$ cat src/rtl/reorder_buffer.sv
// In-order retire ROB: dual alloc/complete, up to 2 commits per edge, frees registered one cycle after commit.
// Allocation needs 2 free entries (no same-cycle commit bypass); optional commit counter under ROB_STATS_EN.
module reorder_buffer #(
  parameter int NUM_ROB_ENTRIES = 16,
  parameter int NUM_P_REGS      = 64
) (
  input  logic                          clk_i,
  input  logic                          rst_i,
  input  logic                          alloc0_en_i,
  input  logic                          alloc1_en_i,
  input  logic                          alloc_wr0_i,
  input  logic                          alloc_wr1_i,
  input  logic [$clog2(NUM_P_REGS)-1:0] alloc_old_pdest0_i,
  input  logic [$clog2(NUM_P_REGS)-1:0] alloc_old_pdest1_i,
  output logic                          alloc_ready_o,
  output logic [$clog2(NUM_ROB_ENTRIES)-1:0] alloc_idx0_o,
  output logic [$clog2(NUM_ROB_ENTRIES)-1:0] alloc_idx1_o,
  input  logic                          complete0_en_i,
  input  logic                          complete1_en_i,
  input  logic [$clog2(NUM_ROB_ENTRIES)-1:0] complete0_idx_i,
  input  logic [$clog2(NUM_ROB_ENTRIES)-1:0] complete1_idx_i,
  output logic                          en_free_reg0_o,
  output logic                          en_free_reg1_o,
  output logic [$clog2(NUM_P_REGS)-1:0] free_reg0_o,
  output logic [$clog2(NUM_P_REGS)-1:0] free_reg1_o,
  output logic                          empty_o,
  output logic                          full_o
`ifdef ROB_STATS_EN
  ,
  output logic [31:0]                   commit_count_o
`endif
);

  localparam int IW = $clog2(NUM_ROB_ENTRIES);
  localparam int PW = $clog2(NUM_P_REGS);
  localparam int CW = IW + 1;

  logic [IW-1:0]          head_q, head_d, tail_q, tail_d, head1;
  logic [CW-1:0]          count_q, count_d;
  logic [NUM_ROB_ENTRIES-1:0] valid_q, valid_d, done_q, done_d, wr_q, wr_d;
  logic [PW-1:0]          old_pdest_q [NUM_ROB_ENTRIES];
  logic [PW-1:0]          old_pdest_d [NUM_ROB_ENTRIES];
  logic                   en_free0_q, en_free0_d, en_free1_q, en_free1_d;
  logic [PW-1:0]          free_reg0_q, free_reg0_d, free_reg1_q, free_reg1_d;
  logic                   retire0, retire1, do_alloc0, do_alloc1;
  logic [1:0]             n_alloc, n_commit;

  assign alloc_ready_o  = (count_q <= CW'(NUM_ROB_ENTRIES - 2));
  assign alloc_idx0_o   = tail_q;
  assign alloc_idx1_o   = tail_q + IW'(alloc0_en_i);
  assign empty_o        = (count_q == '0);
  assign full_o         = (count_q == CW'(NUM_ROB_ENTRIES));
  assign en_free_reg0_o = en_free0_q;
  assign en_free_reg1_o = en_free1_q;
  assign free_reg0_o    = free_reg0_q;
  assign free_reg1_o    = free_reg1_q;

  // Retirement looks only at start-of-cycle done bits, so a same-edge completion waits one edge.
  assign head1     = head_q + 1'b1;
  assign retire0   = valid_q[head_q] & done_q[head_q];
  assign retire1   = retire0 & valid_q[head1] & done_q[head1];
  assign do_alloc0 = alloc_ready_o & alloc0_en_i;
  assign do_alloc1 = alloc_ready_o & alloc1_en_i;
  assign n_alloc   = {1'b0, do_alloc0} + {1'b0, do_alloc1};
  assign n_commit  = {1'b0, retire0} + {1'b0, retire1};

  always_comb begin
    valid_d     = valid_q;
    done_d      = done_q;
    wr_d        = wr_q;
    old_pdest_d = old_pdest_q;
    if (complete0_en_i && valid_q[complete0_idx_i]) done_d[complete0_idx_i] = 1'b1;
    if (complete1_en_i && valid_q[complete1_idx_i]) done_d[complete1_idx_i] = 1'b1;
    if (retire0) begin
      valid_d[head_q] = 1'b0;
      done_d[head_q]  = 1'b0;
    end
    if (retire1) begin
      valid_d[head1] = 1'b0;
      done_d[head1]  = 1'b0;
    end
    if (do_alloc0) begin
      valid_d[tail_q]     = 1'b1;
      done_d[tail_q]      = 1'b0;
      wr_d[tail_q]        = alloc_wr0_i;
      old_pdest_d[tail_q] = alloc_old_pdest0_i;
    end
    if (do_alloc1) begin
      valid_d[alloc_idx1_o]     = 1'b1;
      done_d[alloc_idx1_o]      = 1'b0;
      wr_d[alloc_idx1_o]        = alloc_wr1_i;
      old_pdest_d[alloc_idx1_o] = alloc_old_pdest1_i;
    end
    head_d      = head_q + IW'(n_commit);
    tail_d      = tail_q + IW'(n_alloc);
    count_d     = count_q + CW'(n_alloc) - CW'(n_commit);
    en_free0_d  = retire0 & wr_q[head_q];
    en_free1_d  = retire1 & wr_q[head1];
    free_reg0_d = en_free0_d ? old_pdest_q[head_q] : '0;
    free_reg1_d = en_free1_d ? old_pdest_q[head1] : '0;
  end

  always_ff @(posedge clk_i) begin
    if (rst_i) begin
      head_q      <= '0;
      tail_q      <= '0;
      count_q     <= '0;
      valid_q     <= '0;
      done_q      <= '0;
      wr_q        <= '0;
      old_pdest_q <= '{default: '0};
      en_free0_q  <= 1'b0;
      en_free1_q  <= 1'b0;
      free_reg0_q <= '0;
      free_reg1_q <= '0;
    end else begin
      head_q      <= head_d;
      tail_q      <= tail_d;
      count_q     <= count_d;
      valid_q     <= valid_d;
      done_q      <= done_d;
      wr_q        <= wr_d;
      old_pdest_q <= old_pdest_d;
      en_free0_q  <= en_free0_d;
      en_free1_q  <= en_free1_d;
      free_reg0_q <= free_reg0_d;
      free_reg1_q <= free_reg1_d;
    end
  end

`ifdef ROB_STATS_EN
  logic [31:0] commit_count_q, commit_count_d;

  assign commit_count_d = commit_count_q + 32'(n_commit);
  assign commit_count_o = commit_count_q;

  always_ff @(posedge clk_i) begin
    if (rst_i) commit_count_q <= '0;
    else       commit_count_q <= commit_count_d;
  end
`endif

endmodule

$ cat config.mk
export PLATFORM = asap7
export DESIGN_NAME = reorder_buffer
export DESIGN_NICKNAME = d
export VERILOG_FILES = /design/src/rtl/reorder_buffer.sv
export SDC_FILE = /design/constraint.sdc
export NUM_CORES = 1
export LEC_CHECK = 0
export BUFFER_PORTS_ARGS = -buffer_cell BUFx3_ASAP7_75t_R
export CORE_ASPECT_RATIO = 1.25
export CORE_UTILIZATION = 30
export CORNER = TC
export DETAILED_ROUTE_END_ITERATION = 7
export GPL_TIMING_DRIVEN = 0
export PLACE_DENSITY = 0.46
export SYNTH_ARGS = -nofsm -noshare
export SYNTH_HDL_FRONTEND = slang
export SYNTH_SLANG_ARGS = --single-unit
$ cat constraint.sdc
# times in ps, capacitances in fF
create_clock -name clk_i -period 730 [get_ports clk_i]
set_clock_uncertainty 5 [all_clocks]
set_input_delay 36.5 -clock clk_i [delete_from_list [all_inputs] [get_ports clk_i]]
set_output_delay 36.5 -clock clk_i [all_outputs]
set_load 2 [all_outputs]
# Word-level counts from Yosys, hierarchy flattened
# Cells that the tools add are included.
[totals]
ff_bits = 171
out_inout_bits = 25
wordCells = 150
input_bits = 28
[classes]
n_reduce_logical = 13
muxes = 56
eq_ne = 1
bitwise = 27
n_addsub = 8
order_cmp = 19
[ops]
columns = ["cell", "count"]
rows = [
  ["$bwmux W96", 2],
  ["$mux W16", 12],
  ["$mux W96", 2],
  ["$and A16 B16 Y16", 6],
  ["$not A16 Y16", 4],
  ["$or A16 B16 Y16", 4],
  ["$bmux W6 S4", 2],
  ["$demux W6 S4", 2],
  ["$mux W6", 6],
  ["$bmux W1 S4", 8],
  ["$bwmux W16", 2],
  ["$lt A4 B5 Y1 const B", 6],
  ["$demux W1 S4", 6],
  ["$ge A4 B1 Y1 const B", 6],
  ["$ge A5 B5 Y1 const B", 4],
  ["$not A4 Y5", 4],
  ["$mux W1", 14],
  ["$logic_and A1 B1 Y1", 10],
  ["$lt A5 B1 Y1 const B", 2],
  ["$add A4 B2 Y4", 2],
  ["$and A1 B1 Y1", 7],
  ["$add A5 B2 Y5", 1],
  ["$eq A5 B5 Y1 const B", 1],
  ["$le A5 B4 Y1 const B", 1],
  ["other kinds (7)", 10],
]

# Longest topological paths before layout
# Gate-level depths: netlist (run 1).
[logic_depth]
depth_word = 16
ltp_mapped = 16
ltp_nobuf = 14

# Worst setup path before layout (run 1)
# OpenSTA, ideal clock, no wires.
[synth_path]
kind = "reg-to-reg"
startpoint = "register head_q[0]"
endpoint = "register count_q[3]"
stages_incl_launch_ff = 16
t_arrival_ps = 527.7
setup_ps = 17.3
slack_ps = 180.0
required_time_ps = 707.7
path_buffers = 2
period_less_slack_ps = 550.0
path_cell_list = "DFFHQNx1 > INVx1 > BUFx2 > OA211x2 > OA221x2 > OR3x1 > AND2x4 > BUFx6f > NAND2x1 > FAx1 > INVx1 > FAx1 > FAx1 > XNOR2x2 > XNOR2x2 > AND2x2"
[synth_via]
elab_chain_cells = 7
elab_cells_between_ends = 14
classes_between = "add/sub (3); mux (8); bitwise (3)"
[synth_lines]
columns = ["element", "line", "source"]
rows = [
  ["start: declaration", "38", "logic [IW-1:0] head_q, head_d, tail_q, tail_d, head1;"],
  ["start signal: assignment", "105", "head_q <= '0;"],
  ["start signal: assignment", "117", "head_q <= head_d;"],
  ["$add A4 B1 Y4 or $bmux W1 S4 (tied branches)", "59, 60", ""],
  ["$bmux W1 S4 or $mux W1 (tied branches)", "61, 60", ""],
  ["$mux W1 (implied by the code) or $and A1 B1 Y1 (tied branches)", "61, 60", ""],
  ["$and A1 B1 Y1 (2 in a row)", "61", "assign retire1 = retire0 & valid_q[head1] & done_q[head1];"],
  ["$add A1 B1 Y2 (*)", "65", "assign n_commit = {1'b0, retire0} + {1'b0, retire1};"],
  ["$sub A5 B2 Y5 (*)", "96", "count_d = count_q + CW'(n_alloc) - CW'(n_commit);"],
  ["end signal: assignment", "119", "count_q <= count_d;"],
  ["end: declaration", "39", "logic [CW-1:0] count_q, count_d;"],
]
# Every way passes the cells marked *; elsewhere a longest branch is shown, timed or not. The select of a mux whose other input is x is not followed.
# A chain may end at the register's enable or synchronous reset.

# Final worst setup path (run 1)
# Ends and elaborated chain as after synthesis.

==> impl_metrics.ini, run 1 <==
[detailed_routing]
wl_per_cell_um = 3.76
drcViolationCount = 0
drt-total-wl_um = 6740
viasPerCell = 8.47
route.m3.wl_um = 3620
wl_m4_um = 436
drt_iter0_markers = 362
top_layer_used = M5
wl_m2_um = 2510
ant_nets = 0
dr.pass1.iters = 4
dr_total_vias = 15200

[die]
initial_utilization = 0.303
io_pins = 53
core_area_um2 = 588
die_area_um2 = 696
fp.dieH_um = 29.2
die_w_um = 23.8
rows = 100

[yosys]
synth_comb_area_leader = compound AO/OA/AOI/OAI gates
synth.net_count = 1543
synth-simple-area-share = 0.266
synthArstFlopShare = 0
ys_seq_area_frac = 0.280
synth-compound-area-share = 0.347
synth-main-ff-cell = DFFHQNx1
yosysWarnings = 1
synthAdderAreaFrac = 0.00459
synth-xor-area-share = 0.0117
syn_avg_cell_area_um2 = 0.118
synth_area_um2 = 178
ys_seq_elements = 171
ys_types = 41
syn_inst = 1511

[setup_path]
slowest_delay_ps = 70
crit_chain = INVx1, BUFx2, OA211x2, OA221x2, OR3x1, AND2x4, BUFx6f, NAND2x1, FAx1, INVx1, FAx1, FAx1, XNOR2x2, XNOR2x2, AND2x2
crit_fanout = 10
critPathSlowestCell = DFFHQNx1
cp_top_family = adder cells
crit_type = reg -> reg
crit_required_ps = 802
cp-start-kind = flip-flop
path_buf_inv = 4
crit_arrival_ps = 705
cp_common_cell = FAx1
startpoint = head_q[0]$_SDFF_PP0_
end_kind = flip-flop
timing.rr.start = head_q[0]$_SDFF_PP0_

[clock_network]
root_buffer = BUFx8
cts_max_level = 4
clkSinkCount = 171
cts_resized = 0
cts_hold_buf = 4
cts_tree = built
clockBufferDepth = 2
numCtsBuffers = 17
post-cts-setup-buffers = 0
clk_latency_ps = 87
clkTransAtPathRegs_ps = 15

[layout]
n_antenna_cell = 0
fin_util = 0.334
layout_common_cells = OA211x2 (187), NAND2x1 (174), DFFHQNx1 (171), INVx1 (138), BUFx2 (121)
nets = 1610
seq_area_um2 = 49.9
nFillCells = 2910
multi_input_area_um2 = 112
final_common_cell = OA211x2
area_growth_pct = 10.3
drive_above_1_share = 0.404

[sta]
drv_slew = 0
hold_viol = 0
worstMarginPinSlew_ps = 155
fmax_ghz = 1.58
min_period_ps = 633
fin_tns_setup_ps = 0
rsz0062_at_grt = no
slew_headroom = 0.517
min_period_over_period = 0.867
final.setup.worst_slack_ps = 97.4
setup_viol = 0

[worst_hold_path]
hp-class = in -> reg
hold_path.startpoint = complete1_idx_i[1]

[pwr]
peakVddDrop_mv = 1.88
p_per_area_nw_per_um2 = 5020
p_leak_nw = 204
total_power_uw = 987

[global_routing]
grt_max_degree = 17
grt_first_pass_wirelength_um = 9200
grt_pass1_vias = 12900
grt-ovfl-total = 0
grt_usage = 0.114

[placed_design]
routabilityCongestion = 0.615
dp_hpwl_um = 5330
dp_slack_ps = 106
io_buffer_count = 43

[run_status]
status = finished clean

[job]
maxCapViolCount = 0
registers in the layout, summed over array words and instances (netlist names):
signal          cells
old_pdest_q        96
done_q             16
valid_q            16
wr_q               16
free_reg0_o         6
free_reg1_o         6
count_q             5
alloc_idx0_o        4
head_q              4
en_free_reg0_o      1
en_free_reg1_o      1
worst min-delay path: cells and delay by family:
| kind | cells | cell delay (ps) |
|---|---|---|
| buffers and inverters | 1 | 19 |
| AND/OR/NAND/NOR | 1 | 17 |
| AO/OA/AOI/OAI | 2 | 34 |
final cells by class:
class / count / share of cell area
Clock inverter: 3 / 0.00267
Timing Repair Buffer: 48 / 0.0210
Buffer: 131 / 0.0509
Inverter: 138 / 0.0307
Tap cell: 200 / 0.0297
Clock buffer: 29 / 0.0400
Multi-Input combinational cell: 1071 / 0.571
Sequential cell: 171 / 0.254
logic make-up (layout without fill, tap and decap cells):
family	count (synthesis)	count (layout)
fa+ha+maj	4	4
xor+xnor	13	13
simple gates	519	519
flops	171	171
buf+inv	269	349
compound gates	535	535
final timing paths:
kind                                              endpoint  slack [ps]  cells after the start
worst max-delay path                 count_q[3]$_SDFF_PP0_          97                     15
worst min-delay path                 done_q[12]$_SDFF_PP0_           2                      4
worst max register to register       count_q[3]$_SDFF_PP0_          97                     15
worst min register to register  old_pdest_q[15]$_SDFF_PP0_          47                      1
where the power goes:
group / leakage (nW) / internal (mW) / switching, mW
sequential: 37.6 / 0.322 / 0.0270
clock: 12.6 / 0.229 / 0.129
combinational: 154 / 0.129 / 0.151
cells in the mapped netlist, types with 2 or more instances:
| cell | count | area share |
|---|---|---|
| AND2x2 | 86 | 0.042 |
| AND4x1 | 31 | 0.018 |
| BUFx3 | 15 | 0.0074 |
| BUFx2 | 113 | 0.046 |
| OA33x2 | 12 | 0.0098 |
| OR5x1 | 3 | 0.0020 |
| OR3x1 | 34 | 0.017 |
| NOR3x1 | 6 | 0.0054 |
| DFFHQNx1 | 171 | 0.28 |
| AOI22x1 | 7 | 0.0057 |
| AO221x1 | 21 | 0.017 |
| BUFx6f | 3 | 0.0025 |
| NOR2x1 | 93 | 0.046 |
| NAND2x1 | 174 | 0.085 |
| OR4x1 | 5 | 0.0029 |
| AOI21x1 | 33 | 0.022 |
| INVx1 | 138 | 0.034 |
| AND5x1 | 4 | 0.0026 |
| AO32x1 | 14 | 0.0092 |
| FAx1 | 4 | 0.0046 |
| AO21x1 | 110 | 0.054 |
| AO22x1 | 19 | 0.014 |
| AOI211x1 | 24 | 0.024 |
| XNOR2x2 | 12 | 0.011 |
| AND3x1 | 42 | 0.021 |
| NAND3x1 | 4 | 0.0036 |
| OA211x2 | 187 | 0.12 |
| OA221x2 | 5 | 0.0066 |
| AND5x2 | 2 | 0.0033 |
| OA21x2 | 89 | 0.051 |
| OR2x2 | 31 | 0.015 |
| OAI21x1 | 4 | 0.0026 |
| OAI22x1 | 7 | 0.0057 |
routing by layer:
layer	global-route usage	vias up
M1	-	5488
M2	0.243	8736
M7	0	-
M4	0.0228	99
M6	0	0
M5	0.0233	0
M3	0.258	840
through the flow:
| step | area, um2 | std cells | hold slack [ps] |
|---|---|---|---|
| 2_1_floorplan | 178 | 1511 | 45.0 |
| 3_3_place_gp | 188 | 1754 | 46.5 |
| 3_5_place_dp | 188 | 1754 | 46.5 |
| 4_1_cts | 196 | 1790 | 0.200 |
| 5_1_grt | 196 | 1791 | 1.14 |
| 6_report | 196 | 1791 | 2.21 |
No activity file was read; power rests on OpenSTA's default activity.
==> run 2, diff against run 1 <==
- CELL_PAD_IN_SITES_DETAIL_PLACEMENT: default -> 1
- CELL_PAD_IN_SITES_GLOBAL_PLACEMENT: default -> 2
- PLACE_DENSITY: 0.46 -> 0.63
==> run 2 against run 1 <==
Routed wire length grew 3.7%. Combinational power grew 2%. Sequential power is essentially flat. Cell area is essentially flat. Critical path depth is the same. Worst hold slack lost 0.80 ps. Clock-buffer cell count shrank 6.
==> impl_metrics.ini, run 2 (synthesized netlist as in run 1, its figures left out) <==
[placed_design]
dp_slack_ps = 122
dp_hpwl_um = 5520
routabilityCongestion = 0.607
io_buffer_count = 43

[clock_network]
root_buffer = BUFx8
clkTransAtPathRegs_ps = 14
clk_latency_ps = 89
cts_tree = built
post-cts-setup-buffers = 0
clkSinkCount = 171
numCtsBuffers = 17
cts_resized = 0
clockBufferDepth = 2
cts_max_level = 4

[setup_path]
crit_type = reg -> reg
crit_required_ps = 804
critPathSlowestCell = DFFHQNx1
ff2ff_setup_slack_ps = 117
path_buf_inv = 4
crit_chain = INVx1, BUFx2, OA211x2, OA221x2, OR3x1, AND2x4, BUFx6f, NAND2x1, FAx1, INVx1, FAx1, FAx1, XNOR2x2, XNOR2x2, AND2x2
crit_arrival_ps = 687
cp-start-kind = flip-flop
cp_common_cell = FAx1
crit_fanout = 10
cp_top_family = adder cells
slowest_delay_ps = 65
end_kind = flip-flop

[die]
rows = 100
fp.dieH_um = 29.2
core_area_um2 = 588
initial_utilization = 0.303
io_pins = 53
die_w_um = 23.8
die_area_um2 = 696

[pwr]
peakVddDrop_mv = 1.86
p_per_area_nw_per_um2 = 4980
p_leak_nw = 204

[global_routing]
grt_first_pass_wirelength_um = 9520
grt_usage = 0.119
grt_max_degree = 17
grt-ovfl-total = 0
use_m2 = 0.246
m4_usage = 0.0240
grt_pass1_vias = 13300
busiest_layer = M3
grtUsagem3 = 0.275

[sta]
worstMarginPinSlew_ps = 143
fmax_ghz = 1.63
hold_ws_ps = 1.41
hold_viol = 0
fin_tns_setup_ps = 0
min_period_ps = 613
final.setup.worst_slack_ps = 117
slew_headroom = 0.554
min_period_over_period = 0.840
setup_viol = 0
rsz0062_at_grt = no
drv_slew = 0

[detailed_routing]
drt_iter0_markers = 334
drcViolationCount = 0
dr.pass1.iters = 4
viasPerCell = 8.46
wl_m2_um = 2650
dr_total_vias = 15200
route.m3.wl_um = 3830
wl_per_cell_um = 3.90
wl_m4_um = 335
ant_nets = 0
drt-total-wl_um = 6990

[layout]
largest_register = old_pdest_q
layout_common_cells = OA211x2 (187), NAND2x1 (174), DFFHQNx1 (171), INVx1 (138), BUFx2 (121)
area_growth_pct = 10.3
final_common_cell = OA211x2
multi_input_area_um2 = 112
largest_reg_flops = 96
seq_area_um2 = 49.9
nFillCells = 3420
n_antenna_cell = 0
nets = 1612
drive_above_1_share = 0.404

[job]
maxCapViolCount = 0

[run_status]
status = finished clean

[worst_hold_path]
hp-class = in -> reg
==> run 2: cell types whose count changed in the layout (fill, tap and decap cells not counted) <==
cell and delta:
BUFx24 -1, CKINVDCx6p67 +1, INVx6 +2, BUFx10 +2
INVx5 -2, INVx3 +4, BUFx4f -5
==> run 2: timing repair <==
item / CTS / global route
hold buffers: 7 / 0
setup endpoints to repair: 0 / 0
endpoints found under the hold margin: 14 / 0
==> run 2: final cells by class <==
| class | instances | area share |
|---|---|---|
| clock inverter | 8 | 0.00609 |
| timing repair buffer | 50 | 0.0217 |
| clock buffer | 23 | 0.0361 |
| tap | 200 | 0.0297 |
| buffer | 131 | 0.0508 |
| sequential | 171 | 0.254 |
| inverter | 138 | 0.0307 |
| multi-input combinational | 1071 | 0.571 |
==> run 2: power by group <==
part	internal [mW]	switching [mW]	total, mW
sequential	0.322	0.0236	0.346
clock	0.215	0.134	0.349
combinational	0.129	0.155	0.285
==> run 2: stage by stage <==
| stage | cells | total power [mW] | area (um2) | util |
|---|---|---|---|---|
| 3_5_place_dp | 1754 | 0.637 | 188 | 0.319 |
| 5_1_grt | 1792 | 1.00 | 196 | 0.334 |
| 3_3_place_gp | 1754 | 0.635 | 188 | 0.319 |
| 2_1_floorplan | 1511 | 0.575 | 178 | - |
| 6_report | 1792 | 0.979 | 196 | 0.334 |
| 4_1_cts | 1792 | 0.982 | 196 | 0.334 |
==> run 2: worst paths after layout <==
check	start	cells past startpoint	end
worst min register to register	old_pdest_q[17]$_SDFF_PP0_	1	old_pdest_q[17]$_SDFF_PP0_
worst min-delay path	alloc_old_pdest1_i[3]	2	old_pdest_q[45]$_SDFF_PP0_
worst max register to register	head_q[0]$_SDFF_PP0_	15	count_q[3]$_SDFF_PP0_
worst max-delay path	head_q[0]$_SDFF_PP0_	15	count_q[3]$_SDFF_PP0_
==> run 2: layer usage <==
metal / share of wire / up-vias
M6: 0 / 0
M2: 0.38 / 8866
M4: 0.048 / 116
M7: 0 / -
M1: - / 5491
M5: 0.025 / 2
M3: 0.55 / 684
==> run 3, diff against run 2 <==
- ABC_AREA: default -> 1
- clock period: 730 -> 640 ps (I/O delays scaled with it)
==> run 3 against run 2 <==
Non-clock buffer count shrank 20. Global-route usage decreased by 0.75 points. Fmax decreased by 0.28%. Sequential share of layout area rose by 0.15 points. Via count decreased by 6.8%. Cell count fell by 2.7%. Synthesized cell count down 5.2%. Flip-flop and latch count unchanged. Worst hold slack better by 2.3 ps. Clock-buffer cell count grew 2. Largest cell class unchanged.
==> impl_metrics.ini, run 3 <==
[run_status]
status = finished clean

[clock_network]
clkTransAtPathRegs_ps = 16
cts_resized = 0
clkSinkCount = 171
clockBufferDepth = 2
root_buffer = BUFx8
numCtsBuffers = 17
clk_latency_ps = 87
cts_tree = built
cts_max_level = 4

[layout]
nets = 1564
n_antenna_cell = 0
largest_register = old_pdest_q
nFillCells = 3328
largest_reg_flops = 96
fin_util = 0.339
area_growth_pct = 11.9
drive_above_1_share = 0.232
layout_common_cells = INVx1 (202), DFFHQNx1 (171), NAND2x1 (132), NOR2x1 (126), BUFx2 (99)
finalInstanceArea_um2 = 195
multi_input_area_um2 = 109
fin_cells = 1743
final_common_cell = INVx1
seq_area_um2 = 49.9

[sta]
slew_headroom = 0.632
worstMarginPinSlew_ps = 118
min_period_ps = 615
setup_viol = 0
rsz0062_at_grt = no
drv_slew = 0
fmax_ghz = 1.63
min_period_over_period = 0.961
fin_tns_setup_ps = 0
hold_viol = 0

[die]
io_pins = 53
core_area_um2 = 576
rows = 99
die_area_um2 = 683
initial_utilization = 0.303
die_w_um = 23.6
fp.dieH_um = 29.0

[detailed_routing]
viasPerCell = 8.10
dr.pass1.iters = 4
drt_iter0_markers = 157
drcViolationCount = 0
drt-total-wl_um = 6350
ant_nets = 0
dr_total_vias = 14100
wl_per_cell_um = 3.64

[placed_design]
routabilityCongestion = 0.605
placed_cells = 1682
place_area_um2 = 185
dp_hpwl_um = 5040
io_buffer_count = 51

[yosys]
syn_inst = 1433
synth.net_count = 1465
netlist.top_cell.by_area = DFFHQNx1
syn_avg_cell_area_um2 = 0.122
ys_types = 39
ys_seq_area_frac = 0.286
synthArstFlopShare = 0
yosys.area.top_type_share = 0.286
ys_seq_elements = 171
post-synth-top-count-cell = INVx1
synth-main-ff-cell = DFFHQNx1
yosysWarnings = 1
synth_area_um2 = 175
synthTopCellsByArea = DFFHQNx1 (29%), OAI22x1 (7.8%), NAND2x1 (6.6%)
synthTopCellsByCount = INVx1 (202), DFFHQNx1 (171), NAND2x1 (132), NOR2x1 (126), OAI22x1 (93)

[global_routing]
grt_pass1_vias = 12600
grt_usage = 0.111
grt-ovfl-total = 0
grt_max_degree = 17
grt_first_pass_wirelength_um = 8750

[setup_path]
crit_arrival_ps = 680
critPathSlowestCell = FAx1
crit_chain = INVx1, NAND2x1, XOR2x2, INVx2, AOI21x1, NOR2x2, NOR2x2, NAND2x2, FAx1, INVx1, FAx1, OR4x1, NAND3x1, AND3x1
cp-start-kind = flip-flop
end_kind = flip-flop
r2r_end = count_q[4]$_SDFF_PP0_
startpoint = head_q[2]$_SDFF_PP0_
rr_worst_depth = 14
crit_required_ps = 705
timing.rr.start = head_q[2]$_SDFF_PP0_
ff2ff_setup_slack_ps = 25
crit_fanout = 10
slowest_delay_ps = 75
endpoint = count_q[4]$_SDFF_PP0_
crit_type = reg -> reg

[worst_hold_path]
hp-class = in -> reg

[job]
maxCapViolCount = 0

[pwr]
p_leak_nw = 181
peakVddDrop_mv = 2.04
p_per_area_nw_per_um2 = 5770
total_power_mw = 1.13
## run 3: cell count changes after synthesis, sizes merged, moves of 29 or more
cell / previous run / this run
OR2: 31 / 0
AO21: 110 / 58
NAND2: 175 / 138
INV: 138 / 212
AND2: 87 / 58
AOI22: 7 / 57
OAI21: 4 / 68
AO22: 19 / 83
OA211: 187 / 8
AND4: 32 / 2
OAI22: 7 / 93
BUF: 131 / 81
NOR2: 93 / 138
## run 3: cell families after synthesis
group           after synthesis  share of synthesized area
compound gates              520                      0.376
simple gates                439                      0.238
fa+ha+maj                     4                    0.00468
buf+inv                     293                     0.0901
xor+xnor                      6                    0.00551
flops                       171                      0.286
## run 3: per-stage QoR
stage / hold slack (ps) / setup slack, ps
6_report: 3.69 / 25.0
5_1_grt: 0.302 / 2.72
4_1_cts: 0.996 / 5.46
3_5_place_dp: 47.5 / 6.19
3_3_place_gp: 47.6 / 8.54
2_1_floorplan: 45.5 / 82.8
## run 3: worst min-delay path by stage
stage,startpoint,depth (start not counted),slack [ps],to
floorplan,alloc_old_pdest0_i[5],2,46,old_pdest_q[23]$_SDFF_PP0_
global route,alloc_old_pdest1_i[5],4,0.3,old_pdest_q[53]$_SDFF_PP0_
detailed placement,old_pdest_q[81]$_SDFF_PP0_,1,47,old_pdest_q[81]$_SDFF_PP0_
finish,alloc_old_pdest1_i[5],4,4,old_pdest_q[53]$_SDFF_PP0_
global placement,old_pdest_q[82]$_SDFF_PP0_,1,48,old_pdest_q[82]$_SDFF_PP0_
CTS,alloc_old_pdest0_i[3],4,1,old_pdest_q[9]$_SDFF_PP0_
## run 3: cell type report
class / count / share of cell area
Tap cell: 198 / 0.0296
Buffer: 81 / 0.0316
Multi-Input combinational cell: 969 / 0.558
Clock buffer: 25 / 0.0378
Sequential cell: 171 / 0.255
Timing Repair Buffer: 80 / 0.0337
Inverter: 212 / 0.0490
Clock inverter: 7 / 0.00560
## run 3: repair_timing
item,CTS,global route
setup buffers,0,1
endpoints found under the setup margin,0,3
hold endpoints to repair,41,8
hold buffers,24,4
## run 3: layer usage
metal	vias to the layer above	global-route usage	wire length (um)
M6	0	0	0
M4	70	0.0196	263
M5	0	0.0235	137
M1	5182	-	-
M2	8311	0.231	2450
M7	-	0	0
M3	564	0.260	3500
## run 3: power breakdown
group	leakage, nW	switching (mW)	internal, mW
sequential	37.6	0.0241	0.372
combinational	131	0.208	0.119
clock	12.4	0.152	0.251
## run 3: worst max-delay path, delay by kind of cell (launching register included)
family,cells,cell delay (ps)
compound gates,1,34
xor+xnor,1,57
fa+ha+maj,2,117
buf+inv,3,100
flops,1,69
simple gates,7,212
